[src/rtl/writeback_stage_param_pkg.sv]
// Shared encodings and pipeline-register control fields for the writeback stage.
// XLEN-sized data fields are added around wb_ctrl_t inside the top, because a package cannot take a parameter.
package riscv_wb_pkg;

  localparam logic [1:0] RES_ALU = 2'b00;
  localparam logic [1:0] RES_MEM = 2'b01;
  localparam logic [1:0] RES_PC4 = 2'b10;
  localparam logic [1:0] RES_CSR = 2'b11;

  localparam logic [2:0] LD_B  = 3'b000;
  localparam logic [2:0] LD_H  = 3'b001;
  localparam logic [2:0] LD_W  = 3'b010;
  localparam logic [2:0] LD_BU = 3'b100;
  localparam logic [2:0] LD_HU = 3'b101;

  typedef struct packed {
    logic       valid;
    logic       regwrite;
    logic [1:0] ressrc;
    logic [4:0] rd;
    logic       ecc_corr;
    logic       ecc_uncorr;
  } wb_ctrl_t;

endpackage

[src/rtl/writeback_stage_param_if.sv]
// MEM->WB handshake bundle: memory-stage results and pipeline control in, register-file write and diagnostics out.
// No valid/ready flow control; StallW holds the stage and FlushW invalidates it.
interface writeback_stage_param_if #(
  parameter int XLEN  = 32,
  parameter int CNT_W = 32
);
  logic             StallW;
  logic             FlushW;
  logic             ValidM;
  logic             RegWriteM;
  logic [1:0]       ResultSrcM;
  logic [2:0]       LoadTypeM;
  logic [4:0]       RdM;
  logic [XLEN-1:0]  ALU_ResultM;
  logic [XLEN-1:0]  ReadDataM;
  logic [XLEN-1:0]  PCPlus4M;
  logic [XLEN-1:0]  CsrDataM;
  logic             EccCorrM;
  logic             EccUncorrM;
  logic             ErrClr;
  logic [XLEN-1:0]  ResultW;
  logic [4:0]       RdW;
  logic             RegWriteW;
  logic             ValidW;
  logic             EccErrSticky;
  logic [CNT_W-1:0] RetireCount;
  logic [CNT_W-1:0] CorrCount;

  modport master (
    output StallW, FlushW, ValidM, RegWriteM, ResultSrcM, LoadTypeM, RdM,
           ALU_ResultM, ReadDataM, PCPlus4M, CsrDataM, EccCorrM, EccUncorrM, ErrClr,
    input  ResultW, RdW, RegWriteW, ValidW, EccErrSticky, RetireCount, CorrCount
  );

  modport slave (
    input  StallW, FlushW, ValidM, RegWriteM, ResultSrcM, LoadTypeM, RdM,
           ALU_ResultM, ReadDataM, PCPlus4M, CsrDataM, EccCorrM, EccUncorrM, ErrClr,
    output ResultW, RdW, RegWriteW, ValidW, EccErrSticky, RetireCount, CorrCount
  );
endinterface

[src/rtl/writeback_stage_param_load_formatter.sv]
// Combinational load formatter: extracts byte/half at the address offset and sign/zero-extends to XLEN.
// Zero latency, no backpressure.
module load_formatter
  import riscv_wb_pkg::*;
#(
  parameter int XLEN = 32
) (
  input  logic [XLEN-1:0] read_data,
  input  logic [1:0]      offset,
  input  logic [2:0]      load_type,
  output logic [XLEN-1:0] data_fmt
);

  logic [7:0]  byte_sel;
  logic [15:0] half_sel;

  // Halfword loads ignore offset[0]; misalignment is handled upstream.
  assign byte_sel = read_data[{offset, 3'b000} +: 8];
  assign half_sel = offset[1] ? read_data[31:16] : read_data[15:0];

  always_comb begin
    data_fmt = XLEN'($signed(read_data[31:0]));
    case (load_type)
      LD_B:    data_fmt = XLEN'($signed(byte_sel));
      LD_H:    data_fmt = XLEN'($signed(half_sel));
      LD_BU:   data_fmt = XLEN'(byte_sel);
      LD_HU:   data_fmt = XLEN'(half_sel);
      default: data_fmt = XLEN'($signed(read_data[31:0]));
    endcase
  end

endmodule

[src/rtl/writeback_stage_param.sv]
// MEM/WB pipeline register with result select, register-file write gating, retire/ECC counters and error sticky.
// One cycle M->W latency; StallW holds the slot, FlushW invalidates it (flush wins).
module writeback_stage_param
  import riscv_wb_pkg::*;
#(
  parameter int XLEN  = 32,
  parameter int CNT_W = 32
) (
  input  logic                   clk,
  input  logic                   rst,
  writeback_stage_param_if.slave bus
);

  typedef struct packed {
    wb_ctrl_t        ctrl;
    logic [XLEN-1:0] alu;
    logic [XLEN-1:0] mem_fmt;
    logic [XLEN-1:0] pc4;
    logic [XLEN-1:0] csr;
  } wb_reg_t;

  logic [XLEN-1:0] mem_fmt;
  wb_reg_t         wb_d;
  wb_reg_t         wb_q;
  logic            load_bad;
  logic            retire;
  logic            sticky_set;
  logic            err_sticky;
  logic [CNT_W-1:0] retire_cnt;
  logic [CNT_W-1:0] corr_cnt;

  load_formatter #(.XLEN(XLEN)) u_load_formatter (
    .read_data (bus.ReadDataM),
    .offset    (bus.ALU_ResultM[1:0]),
    .load_type (bus.LoadTypeM),
    .data_fmt  (mem_fmt)
  );

  always_comb begin
    wb_d                 = '0;
    wb_d.ctrl.valid      = bus.ValidM;
    wb_d.ctrl.regwrite   = bus.RegWriteM;
    wb_d.ctrl.ressrc     = bus.ResultSrcM;
    wb_d.ctrl.rd         = bus.RdM;
    wb_d.ctrl.ecc_corr   = bus.EccCorrM;
    wb_d.ctrl.ecc_uncorr = bus.EccUncorrM;
    wb_d.alu             = bus.ALU_ResultM;
    wb_d.mem_fmt         = mem_fmt;
    wb_d.pc4             = bus.PCPlus4M;
    wb_d.csr             = bus.CsrDataM;
  end

  always_ff @(posedge clk or negedge rst) begin
    if (!rst) begin
      wb_q <= '0;
    end else if (bus.FlushW) begin
      wb_q.ctrl.valid      <= 1'b0;
      wb_q.ctrl.ecc_corr   <= 1'b0;
      wb_q.ctrl.ecc_uncorr <= 1'b0;
    end else if (!bus.StallW) begin
      wb_q <= wb_d;
    end
  end

  always_comb begin
    bus.ResultW = wb_q.alu;
    case (wb_q.ctrl.ressrc)
      RES_MEM: bus.ResultW = wb_q.mem_fmt;
      RES_PC4: bus.ResultW = wb_q.pc4;
      RES_CSR: bus.ResultW = wb_q.csr;
      default: bus.ResultW = wb_q.alu;
    endcase
  end

  assign load_bad      = wb_q.ctrl.ecc_uncorr & (wb_q.ctrl.ressrc == RES_MEM);
  assign bus.RegWriteW = wb_q.ctrl.valid & wb_q.ctrl.regwrite & (wb_q.ctrl.rd != 5'd0) & ~load_bad;
  assign bus.RdW       = wb_q.ctrl.rd;
  assign bus.ValidW    = wb_q.ctrl.valid;

  // A held slot retires only on the edge it is released, so stalls never double-count.
  assign retire     = ~bus.StallW & wb_q.ctrl.valid & ~wb_q.ctrl.ecc_uncorr;
  assign sticky_set = bus.ValidM & bus.EccUncorrM & (bus.ResultSrcM == RES_MEM)
                    & ~bus.StallW & ~bus.FlushW;

  always_ff @(posedge clk or negedge rst) begin
    if (!rst) begin
      retire_cnt <= '0;
      corr_cnt   <= '0;
      err_sticky <= 1'b0;
    end else begin
      if (retire && (retire_cnt != '1)) retire_cnt <= retire_cnt + 1'b1;
      if (retire && wb_q.ctrl.ecc_corr && (corr_cnt != '1)) corr_cnt <= corr_cnt + 1'b1;
      if (sticky_set)      err_sticky <= 1'b1;
      else if (bus.ErrClr) err_sticky <= 1'b0;
    end
  end

  assign bus.RetireCount  = retire_cnt;
  assign bus.CorrCount    = corr_cnt;
  assign bus.EccErrSticky = err_sticky;

endmodule

[src/flat_wrapper.sv]
// flat-port wrapper written by rule: the top's interface ports become plain ports
module writeback_stage_param_flat import riscv_wb_pkg::*;
#(
  parameter int XLEN  = 32,
  parameter int CNT_W = 32
)
  (clk, rst, bus_StallW, bus_FlushW, bus_ValidM, bus_RegWriteM, bus_ResultSrcM, bus_LoadTypeM, bus_RdM, bus_ALU_ResultM, bus_ReadDataM, bus_PCPlus4M, bus_CsrDataM, bus_EccCorrM, bus_EccUncorrM, bus_ErrClr, bus_ResultW, bus_RdW, bus_RegWriteW, bus_ValidW, bus_EccErrSticky, bus_RetireCount, bus_CorrCount);
  writeback_stage_param_if #(.XLEN(XLEN), .CNT_W(CNT_W)) bus_i ();
  input  logic clk;
  input  logic rst;
  input wire logic [$bits(bus_i.StallW)-1:0] bus_StallW;
  input wire logic [$bits(bus_i.FlushW)-1:0] bus_FlushW;
  input wire logic [$bits(bus_i.ValidM)-1:0] bus_ValidM;
  input wire logic [$bits(bus_i.RegWriteM)-1:0] bus_RegWriteM;
  input wire logic [$bits(bus_i.ResultSrcM)-1:0] bus_ResultSrcM;
  input wire logic [$bits(bus_i.LoadTypeM)-1:0] bus_LoadTypeM;
  input wire logic [$bits(bus_i.RdM)-1:0] bus_RdM;
  input wire logic [$bits(bus_i.ALU_ResultM)-1:0] bus_ALU_ResultM;
  input wire logic [$bits(bus_i.ReadDataM)-1:0] bus_ReadDataM;
  input wire logic [$bits(bus_i.PCPlus4M)-1:0] bus_PCPlus4M;
  input wire logic [$bits(bus_i.CsrDataM)-1:0] bus_CsrDataM;
  input wire logic [$bits(bus_i.EccCorrM)-1:0] bus_EccCorrM;
  input wire logic [$bits(bus_i.EccUncorrM)-1:0] bus_EccUncorrM;
  input wire logic [$bits(bus_i.ErrClr)-1:0] bus_ErrClr;
  output wire logic [$bits(bus_i.ResultW)-1:0] bus_ResultW;
  output wire logic [$bits(bus_i.RdW)-1:0] bus_RdW;
  output wire logic [$bits(bus_i.RegWriteW)-1:0] bus_RegWriteW;
  output wire logic [$bits(bus_i.ValidW)-1:0] bus_ValidW;
  output wire logic [$bits(bus_i.EccErrSticky)-1:0] bus_EccErrSticky;
  output wire logic [$bits(bus_i.RetireCount)-1:0] bus_RetireCount;
  output wire logic [$bits(bus_i.CorrCount)-1:0] bus_CorrCount;
  assign bus_i.StallW = bus_StallW;
  assign bus_i.FlushW = bus_FlushW;
  assign bus_i.ValidM = bus_ValidM;
  assign bus_i.RegWriteM = bus_RegWriteM;
  assign bus_i.ResultSrcM = bus_ResultSrcM;
  assign bus_i.LoadTypeM = bus_LoadTypeM;
  assign bus_i.RdM = bus_RdM;
  assign bus_i.ALU_ResultM = bus_ALU_ResultM;
  assign bus_i.ReadDataM = bus_ReadDataM;
  assign bus_i.PCPlus4M = bus_PCPlus4M;
  assign bus_i.CsrDataM = bus_CsrDataM;
  assign bus_i.EccCorrM = bus_EccCorrM;
  assign bus_i.EccUncorrM = bus_EccUncorrM;
  assign bus_i.ErrClr = bus_ErrClr;
  assign bus_ResultW = bus_i.ResultW;
  assign bus_RdW = bus_i.RdW;
  assign bus_RegWriteW = bus_i.RegWriteW;
  assign bus_ValidW = bus_i.ValidW;
  assign bus_EccErrSticky = bus_i.EccErrSticky;
  assign bus_RetireCount = bus_i.RetireCount;
  assign bus_CorrCount = bus_i.CorrCount;
  writeback_stage_param #(.XLEN(XLEN), .CNT_W(CNT_W)) u_core (.clk(clk), .rst(rst), .bus(bus_i));
endmodule
[config.mk]
export PLATFORM = asap7
export DESIGN_NAME = writeback_stage_param_flat
export DESIGN_NICKNAME = d
export VERILOG_FILES = /design/src/rtl/writeback_stage_param_pkg.sv /design/src/rtl/writeback_stage_param_if.sv /design/src/rtl/writeback_stage_param_load_formatter.sv /design/src/rtl/writeback_stage_param.sv /design/src/flat_wrapper.sv
export SDC_FILE = /design/constraint.sdc
export NUM_CORES = 1
export LEC_CHECK = 0
export BUFFER_PORTS_ARGS = -buffer_cell BUFx2_ASAP7_75t_R
export CAP_MARGIN = 5
export CORE_AREA = 1.2 1.2 19 19.2
export CORNER = BC
export CTS_CLUSTER_SIZE = 10
export DETAILED_ROUTE_END_ITERATION = 12
export DIE_AREA = 0 0 20.2 20.4
export MAX_ROUTING_LAYER = M5
export PLACE_DENSITY = 0.84
export SLEW_MARGIN = 20
export SYNTH_ARGS = -nofsm -noshare
export SYNTH_HDL_FRONTEND = slang
export SYNTH_SLANG_ARGS = --single-unit
[constraint.sdc]
# times in ps, capacitances in fF
create_clock -name clk -period 240 [get_ports clk]
set_input_delay 12 -clock clk [delete_from_list [all_inputs] [get_ports clk]]
set_output_delay 12 -clock clk [all_outputs]
set_load 3 [all_outputs]
==> results.sh, run 1 <==
export IMPL_final_seq_area_um2=77.3
export IMPL_overflow=0
export IMPL_die_h_um=20.4
export IMPL_multi_input_area_um2=70.0
export IMPL_crit_chain="BUFx6f -> BUFx4 -> OA211x2 -> AO21x1 -> BUFx2"
export IMPL_nNetsFinal=2339
export IMPL_fillers=1148
export IMPL_power_mw=3.55
export IMPL_dr_pass1_iters=4
export IMPL_antennaDiodeCount=0
export IMPL_outcome="finished with violations"
export IMPL_drt_total_wl_mm=5.28
export IMPL_crit_type="flip-flop to primary output"
export IMPL_syn_inst=1120
export IMPL_die_w_um=20.2
export IMPL_coreArea_um2=316
export IMPL_fin_crit_sh_pct=102
export IMPL_slowest_delay_ps=46
export IMPL_tns_ps=-72.4
export IMPL_maxCapViolCount=0
export IMPL_cp_slowest_cell="DFFASRHQNx1"
export IMPL_critPathRequiredTime_ps=228
export IMPL_start_util_pct=50.3
export IMPL_grt_pass1_vias=13419
export IMPL_maxSlewViolCount=0
export IMPL_port_buffers=250
export IMPL_intPower_mw=2.38
export IMPL_combPwrFrac_pct=36.2
export IMPL_pwr_share_clk_pct=27.3
export IMPL_synth_simple_area_share_pct=19.9
export IMPL_fin_ws_ps=-5.52
export IMPL_p_per_area_nw_per_um2=14700
export IMPL_grt_max_degree=72
export IMPL_yosys_area_share_adder_pct=0
export IMPL_grt_first_pass_wirelength_mm=6.83
export IMPL_violations="setup timing"
export IMPL_worstMarginPinSlew_ps=171
export IMPL_p_sw_mw=1.16
export IMPL_via_per_inst=6.79
export IMPL_drive_gt1_share_pct=52.4
export IMPL_cts_tree="built"
export IMPL_design_area_um2=242
export IMPL_hold_slack_ps=0.451
export IMPL_yosys_warnings=1
export IMPL_hp_class="primary input to flip-flop"
export IMPL_crit_family="buffers and inverters"
export IMPL_max_slew_margin_pct=46.4
export IMPL_rows=66
export IMPL_rsz0062_at_grt="yes"
export IMPL_hpwl_mm=2.85
export IMPL_end_kind="primary output"
export IMPL_path_max_fanout=10
export IMPL_htreeDepth=1
export IMPL_fin_worst_skew_ps=5.38
export IMPL_max_freq_mhz=4070
export IMPL_synth_area_um2=159
export IMPL_p_seq_share_pct=36.5
export IMPL_synth_xor_area_share_pct=3.84
export IMPL_p_leak_nw=129
export IMPL_dp_cells=1702
export IMPL_final_util_pct=76.5
export IMPL_switching_share_pct=32.8
export IMPL_grt_usage_pct=16.7
export IMPL_place_gp_congestion=0.636
export IMPL_pre_cts_slack_ps=-0.740
export IMPL_synth_compound_area_share_pct=20.1
export IMPL_area_growth_pct=52.1
export IMPL_synth_comb_area_leader="compound AO/OA/AOI/OAI gates"
export IMPL_ys_types=31
export IMPL_clk_latency_ps=72
export IMPL_clkSinkCount=204
export IMPL_final_antenna_net_count=0
export IMPL_syn_avg_cell_area_um2=0.142
export IMPL_dieArea_um2=412
export IMPL_stdcell_count=2332
export IMPL_clk_pin_slew_ps=13
export IMPL_synth_seq_area_share_pct=48.7
export IMPL_final_hold_viol_count=0
export IMPL_startpoint_type="flip-flop"
export IMPL_crit_buf_inv=3
export IMPL_drt_iter0_drc=459
export IMPL_post_route_drc_count=0
export IMPL_crit_arrival_ps=234
export IMPL_period_minus_slack_ps=246
export IMPL_finalSetupViolCount=38
export IMPL_place_area_um2=191
export IMPL_clk_path_buf_depth=3
export IMPL_cts_root_buf="BUFx4"
export IMPL_synth_seq_cells=204
export IMPL_wl_per_cell_um=2.26
export IMPL_cts_made_buffers=25
export IMPL_pin_count=251
export IMPL_num_vias=15837
export IMPL_ir_worst_vdd_uv=5030
## layout make-up
class	instances	share of cell area, %
Sequential cell	204	32.0
Multi-Input combinational cell	697	29.0
Timing Repair Buffer	911	28.9
Tie cell	204	3.69
Inverter	149	2.70
Clock buffer	34	2.06
Tap cell	132	1.59
Clock inverter	1	0.0362
## registers in the layout, summed over array words and instances, names as in the netlist
name,count
u_core.bus.CorrCount,32
u_core.bus.RetireCount,32
u_core.bus.EccErrSticky,1
u_core.wb_q,133
u_core.bus.ValidW,1
u_core.bus.RdW,5
## Yosys cell counts
cell,count,share of area (%)
DFFASRHQNx1,204,49
AO21x1,187,10
INVx1,149,4.1
AND2x2,89,4.9
NOR2x1,82,4.5
NAND2x1,72,4.0
BUFx2,67,3.1
OA211x2,41,3.0
OR3x1,33,1.8
OR4x1,29,1.9
XNOR2x2,26,2.6
OA21x2,22,1.4
OAI21x1,20,1.5
AOI22x1,18,1.7
AOI21x1,12,0.88
OR2x2,12,0.66
XNOR2x1,11,1.2
AO221x1,8,0.73
AO22x1,6,0.50
OR4x2,6,0.44
OR5x1,6,0.44
AND3x1,4,0.22
NOR3x1,3,0.30
OR3x2,3,0.19
AND5x1,2,0.15
BUFx6f,2,0.18
NOR3x2,2,0.37
AND4x1,1,0.064
AO32x1,1,0.073
AOI211x1,1,0.11
TIEHIx1,1,0.028
## worst min-delay path: stages
cell    delay [ps]
BUFx2           10
BUFx2           12
BUFx2           12
AND2x2          14
BUFx2           12
AO21x1          13
## cell families after synthesis
family	after synthesis
buffers and inverters	218
and+or+nand+nor	344
AOI/OAI and AO/OA	316
DFF	204
other	1
xor gates and xnor gates	37
## metal layers
| metal | vias to the layer above | part of all wire [%] | routed length (µm) | track usage [%] |
|---|---|---|---|---|
| M7 | - | 0 | 0 | - |
| M6 | 0 | 0 | 0 | - |
| M5 | 0 | 5.7 | 303 | 3.50 |
| M4 | 290 | 14 | 722 | 2.85 |
| M3 | 1654 | 53 | 2790 | 27.9 |
| M2 | 8283 | 28 | 1470 | 28.0 |
| M1 | 5610 | - | - | - |
## worst paths after layout
check                      slack (ps)  depth (start not counted)                       start                          to
min reg2reg                        41                          1  u_core.bus.RetireCount[27]  u_core.bus.RetireCount[27]
min                               0.5                          6            bus_CsrDataM[17]             u_core.wb_q[17]
max reg2reg                        -4                          7    u_core.bus.CorrCount[13]     u_core.bus.CorrCount[7]
max                                -6                          5            u_core.wb_q[135]             bus_ResultW[31]
max in group asynchronous         168                          5                         rst            u_core.wb_q[113]
min in group asynchronous           2                          5                         rst             u_core.wb_q[50]
## power groups by stage
stage	combinational [mW]	sequential (mW)	clock [mW]
floorplan	0.650	1.31	0
global placement	0.910	1.31	0
detailed placement	0.915	1.31	0
CTS	1.10	1.29	0.959
global route	1.32	1.30	1.00
finish	1.28	1.29	0.967
## timing repair
item                       CTS  global route
gates cloned                 2             5
setup endpoints to repair   41            41
gates resized for setup     11            30
pin swaps                    1            10
hold endpoints to repair   187            82
hold buffers               350           224
setup buffers                3            11
## cells in the final DEF (no fill, tap or decap), types with 11 or more instances in the layout
cell type and n:
OA21x2 22, DFFASRHQNx1 204, AND2x2 89, NOR2x1 80, TIEHIx1 204, AO21x1 187
AOI21x1 12, BUFx2 815, OR3x1 32, BUFx6f 12, AOI22x1 18, NAND2x1 69
BUFx3 80, OAI21x1 20, OA211x2 41, BUFx8 22, INVx1 149, XNOR2x2 26
OR2x2 12, OR4x1 29, XNOR2x1 11
No activity file was read; power rests on OpenSTA's default activity.
==> run 2, diff against run 1 <==
--- a/config.mk
+++ b/config.mk
@@ -13,7 +13,7 @@
 export DETAILED_ROUTE_END_ITERATION = 12
 export DIE_AREA = 0 0 20.2 20.4
 export MAX_ROUTING_LAYER = M5
-export PLACE_DENSITY = 0.84
+export PLACE_DENSITY = 0.78
 export SLEW_MARGIN = 20
 export SYNTH_ARGS = -nofsm -noshare
 export SYNTH_HDL_FRONTEND = slang
==> results.sh, run 2 (synthesis results as in run 1) <==
export IMPL_crit_type="flip-flop to primary output"
export IMPL_num_vias=15889
export IMPL_clk_pin_slew_ps=13
export IMPL_fin_worst_skew_ps=4.46
export IMPL_drt_total_wl_mm=5.19
export IMPL_rows=66
export IMPL_grt_first_pass_wirelength_mm=6.97
export IMPL_fillers=1287
export IMPL_cts_root_buf="BUFx4"
export IMPL_clkSinkCount=204
export IMPL_coreArea_um2=316
export IMPL_end_kind="primary output"
export IMPL_intPower_mw=2.44
export IMPL_via_per_inst=6.72
export IMPL_design_area_um2=245
export IMPL_period_minus_slack_ps=250
export IMPL_r2r_end="u_core.bus.RetireCount[29]"
export IMPL_grt_usage_pct=17.0
export IMPL_maxSlewViolCount=0
export IMPL_pin_count=251
export IMPL_switching_share_pct=32.5
export IMPL_clk_path_buf_depth=3
export IMPL_pre_cts_slack_ps=-3.63
export IMPL_registers_top_by_ff_count="u_core.wb_q"
export IMPL_p_per_area_nw_per_um2=14800
export IMPL_startpoint_type="flip-flop"
export IMPL_fin_ws_ps=-10.4
export IMPL_path_max_fanout=9
export IMPL_nNetsFinal=2374
export IMPL_ir_worst_vdd_uv=6090
export IMPL_drive_gt1_share_pct=53.1
export IMPL_place_gp_congestion=0.617
export IMPL_worstHoldPathCells=7
export IMPL_hold_slack_ps=2.64
export IMPL_final_hold_viol_count=0
export IMPL_dieArea_um2=412
export IMPL_antennaDiodeCount=0
export IMPL_cts_tree="built"
export IMPL_regToRegStartpoint="u_core.bus.RetireCount[7]"
export IMPL_clk_latency_ps=73
export IMPL_die_w_um=20.2
export IMPL_critPathRequiredTime_ps=228
export IMPL_combPwrFrac_pct=36.7
export IMPL_p_sw_mw=1.18
export IMPL_power_mw=3.62
export IMPL_reg2reg_depth=6
export IMPL_pwr_share_clk_pct=27.6
export IMPL_endpoint="bus_ResultW[15]"
export IMPL_crit_arrival_ps=238
export IMPL_largest_register_ffs=133
export IMPL_layout_commonest_cell="BUFx2"
export IMPL_rsz0062_at_grt="yes"
export IMPL_start_util_pct=50.3
export IMPL_wl_per_cell_um=2.19
export IMPL_max_freq_mhz=3990
export IMPL_dr_pass1_iters=5
export IMPL_layout_common_cells="843 x BUFx2, 204 x DFFASRHQNx1, 204 x TIEHIx1, 187 x AO21x1, 148 x INVx1"
export IMPL_drt_iter0_drc=488
export IMPL_grt_max_degree=65
export IMPL_outcome="finished with violations"
export IMPL_grt_pass1_vias=13493
export IMPL_area_growth_pct=54.3
export IMPL_fin_crit_sh_pct=104
export IMPL_post_route_drc_count=0
export IMPL_p_seq_share_pct=35.7
export IMPL_tns_ps=-196
export IMPL_hpwl_mm=2.88
export IMPL_max_slew_margin_pct=58.9
export IMPL_die_h_um=20.4
export IMPL_hp_class="primary input to flip-flop"
export IMPL_maxCapViolCount=0
export IMPL_htreeDepth=1
export IMPL_worstMarginPinSlew_ps=132
export IMPL_final_antenna_net_count=0
export IMPL_place_area_um2=191
export IMPL_overflow=0
export IMPL_final_util_pct=77.6
export IMPL_startpoint="u_core.wb_q[135]"
export IMPL_port_buffers=250
export IMPL_finalSetupViolCount=34
export IMPL_dp_cells=1699
export IMPL_rrSetupSlack_ps=-0.2
export IMPL_stdcell_count=2366
export IMPL_violations="setup timing"
export IMPL_cts_made_buffers=25
export IMPL_p_leak_nw=132
-- run 2: cell count changes in the layout (fill, tap and decap cells not counted), sizes merged --
cell,change
BUF,+33
INV,+1
-- run 2: worst min-delay path by stage --
stage / from / to / slack [ps]
after floorplan: rst / u_core.bus.CorrCount[0] / -5
after global placement: bus_PCPlus4M[21] / u_core.wb_q[53] / 27
after detailed placement: bus_PCPlus4M[21] / u_core.wb_q[53] / 27
after CTS: bus_ALU_ResultM[20] / u_core.wb_q[116] / -37
after global routing: bus_ReadDataM[20] / u_core.wb_q[84] / 0.08
final: bus_ReadDataM[20] / u_core.wb_q[84] / 3
-- run 2: critical path, cell delays in order (launching register included) --
cell	delay [ps]
DFFASRHQNx1	46
BUFx10	23
BUFx12f	17
NAND2x1	7
OA211x2	28
AO21x1	20
BUFx3	17
-- run 2: per-layer routing --
layer	share of wire (%)	vias up	wire length [µm]	track usage [%]
M3	52	1585	2690	28.0
M5	4.7	0	244	3.27
M2	29	8361	1500	28.8
M6	0	0	0	-
M4	14	261	749	3.49
M7	0	-	0	-
M1	-	5682	-	-
-- run 2: layout make-up --
type                            instances  area [µm²]  share of cell area, %
Multi-Input combinational cell        697        69.9                   28.5
Timing Repair Buffer                  946        73.2                   29.9
Sequential cell                       204        77.3                   31.6
Clock buffer                           32        5.07                   2.07
Tie cell                              204        8.92                   3.64
Tap cell                              132        3.85                   1.57
Clock inverter                          2       0.160                 0.0655
Inverter                              149        6.53                   2.67
-- run 2: power groups by stage --
stage	clock network (mW)	logic, mW	registers [mW]
final	0.997	1.33	1.29
after global placement	0	0.921	1.30
after CTS	0.989	1.17	1.29
after global routing	1.04	1.37	1.30
after detailed placement	0	0.928	1.31
after floorplan	0	0.650	1.31
-- run 2: timing repair --
item	in CTS	in global routing
cloned	16	1
endpoints found under the hold margin	188	82
resized for setup	52	11
setup endpoints to repair	44	57
hold buffers	354	255
pin swaps	11	13
setup buffers	5	4
==> run 3, diff against run 2 <==
--- a/config.mk
+++ b/config.mk
@@ -7,13 +7,13 @@
 export LEC_CHECK = 0
 export BUFFER_PORTS_ARGS = -buffer_cell BUFx2_ASAP7_75t_R
 export CAP_MARGIN = 5
-export CORE_AREA = 1.2 1.2 19 19.2
+export CORE_AREA = 1.2 1.2 20.1 20.3
 export CORNER = BC
 export CTS_CLUSTER_SIZE = 10
 export DETAILED_ROUTE_END_ITERATION = 12
-export DIE_AREA = 0 0 20.2 20.4
+export DIE_AREA = 0 0 21.3 21.5
 export MAX_ROUTING_LAYER = M5
-export PLACE_DENSITY = 0.78
+export PLACE_DENSITY = 0.71
 export SLEW_MARGIN = 20
 export SYNTH_ARGS = -nofsm -noshare
 export SYNTH_HDL_FRONTEND = slang
==> results.sh, run 3 (synthesis results as in run 1) <==
export IMPL_outcome="finished with violations"
export IMPL_violations="setup timing"
export IMPL_pin_count=251
export IMPL_m4_length_um=591
export IMPL_max_slew_margin_pct=45.4
export IMPL_final_hold_viol_count=0
export IMPL_die_h_um=21.5
export IMPL_wl_per_cell_um=1.97
export IMPL_layout_common_cells="843 x BUFx2, 204 x DFFASRHQNx1, 204 x TIEHIx1, 187 x AO21x1, 149 x INVx1"
export IMPL_grt_first_pass_wirelength_mm=6.68
export IMPL_slowest_delay_ps=42
export IMPL_cts_made_buffers=24
export IMPL_clk_path_buf_depth=3
export IMPL_start_util_pct=44.6
export IMPL_cp_slowest_cell="DFFASRHQNx1"
export IMPL_layout_commonest_cell="BUFx2"
export IMPL_hpwl_mm=2.97
export IMPL_maxSlewViolCount=0
export IMPL_final_util_pct=68.1
export IMPL_hp_class="primary input to flip-flop"
export IMPL_num_vias=15045
export IMPL_fin_worst_skew_ps=4.57
export IMPL_period_minus_slack_ps=247
export IMPL_area_growth_pct=52.7
export IMPL_grt_max_degree=57
export IMPL_p_leak_nw=129
export IMPL_clk_latency_ps=71
export IMPL_registers_top_by_ff_count="u_core.wb_q"
export IMPL_via_per_inst=6.38
export IMPL_dr_pass1_iters=4
export IMPL_drive_gt1_share_pct=52.7
export IMPL_clk_pin_slew_ps=12
export IMPL_finalSetupViolCount=33
export IMPL_maxCapViolCount=0
export IMPL_place_area_um2=192
export IMPL_die_w_um=21.3
export IMPL_fin_crit_sh_pct=103
export IMPL_startpoint_type="flip-flop"
export IMPL_htreeDepth=1
export IMPL_hold_slack_ps=2.86
export IMPL_routed_wl_m3_mm=2.41
export IMPL_final_antenna_net_count=0
export IMPL_path_max_fanout=23
export IMPL_dieArea_um2=458
export IMPL_p_per_area_nw_per_um2=14200
export IMPL_worstMarginPinSlew_ps=175
export IMPL_place_gp_congestion=0.644
export IMPL_rsz0062_at_grt="yes"
export IMPL_drt_iter0_drc=406
export IMPL_grt_usage_pct=14.5
export IMPL_overflow=0
export IMPL_nNetsFinal=2361
export IMPL_crit_type="flip-flop to primary output"
export IMPL_cts_tree="built"
export IMPL_grt_pass1_vias=13439
export IMPL_post_route_drc_count=0
export IMPL_design_area_um2=242
export IMPL_cts_root_buf="BUFx4"
export IMPL_crit_chain="BUFx6f -> BUFx12f -> NOR2x1 -> AO21x1 -> AO21x1 -> BUFx2"
export IMPL_max_freq_mhz=4050
export IMPL_ir_worst_vdd_uv=4850
export IMPL_coreArea_um2=356
export IMPL_critPathRequiredTime_ps=228
export IMPL_port_buffers=250
export IMPL_antennaDiodeCount=0
export IMPL_drt_total_wl_mm=4.65
export IMPL_end_kind="primary output"
export IMPL_clkSinkCount=204
export IMPL_cp_common_cell="AO21x1"
export IMPL_wl_m2_mm=1.46
export IMPL_rows=70
export IMPL_fin_ws_ps=-6.75
export IMPL_largest_register_ffs=133
export IMPL_crit_arrival_ps=235
## run 3: changes by cell type in the layout (fill, tap and decap cells not counted), sizes merged
| cell | change |
|---|---|
| BUF | -13 |
| INV | -2 |
## run 3: final cells by class
type | instances | area, µm²
tie | 204 | 8.92
inverter | 149 | 6.52
sequential | 204 | 77.3
multi-input combinational | 697 | 70.0
timing repair buffer | 934 | 71.0
clock buffer | 31 | 4.59
tap | 140 | 4.08
fill | 1676 | 114
## run 3: path summary, 6_finish.rpt
path	slack, ps	endpoint	startpoint	cells after the start
hold / removal	3	u_core.wb_q[44]	bus_PCPlus4M[12]	6
setup / recovery	-7	bus_ResultW[24]	u_core.wb_q[135]	6
hold reg to reg	40	u_core.bus.RetireCount[31]	u_core.bus.RetireCount[31]	1
max in group asynchronous	167	u_core.wb_q[96]	rst	5
min in group asynchronous	3	u_core.wb_q[73]	rst	5
setup reg to reg	-1	u_core.bus.CorrCount[20]	u_core.bus.CorrCount[16]	7
## run 3: metrics by stage
step	setup TNS [ps]	instances	power, mW	setup WS, ps
after global routing	-367	2359	3.54	-11.9
after CTS	-85.6	2109	3.31	-4.68
after detailed placement	-100	1719	2.24	-11.0
after global placement	-56.1	1719	2.23	-8.55
final	-117	2359	3.44	-6.75
after floorplan	-202	1323	1.96	-15.6
## run 3: what timing repair did
item | CTS | global route
gates cloned | 1 | 1
endpoints found under the setup margin | 56 | 44
hold buffers | 354 | 239
resized for setup | 12 | 9
pin swaps | 1 | 21
hold endpoints to repair | 210 | 86
setup buffers | 4 | 10
## run 3: per-layer routing
layer / part of all wire (%) / track usage (%) / up-vias
M7: 0 / - / -
M6: 0 / - / 0
M5: 3.9 / 2.62 / 0
M4: 13 / 2.45 / 190
M3: 52 / 23.7 / 1245
M2: 31 / 25.3 / 7961
M1: - / - / 5649
## run 3: critical path: cells and delay by family (launching register included)
| family | cells | cell delay (ps) |
|---|---|---|
| buffers and inverters | 3 | 56 |
| DFF | 1 | 42 |
| AOI/OAI and AO/OA | 2 | 35 |
| and+or+nand+nor | 1 | 15 |
## run 3: power by group
group	total [mW]	switching, mW	internal [mW]	leakage, nW
Clock	0.904	0.428	0.476	3.84
Combinational	1.25	0.584	0.663	101
Sequential	1.29	0.0956	1.19	23.7
Total	3.44	1.11	2.33	129
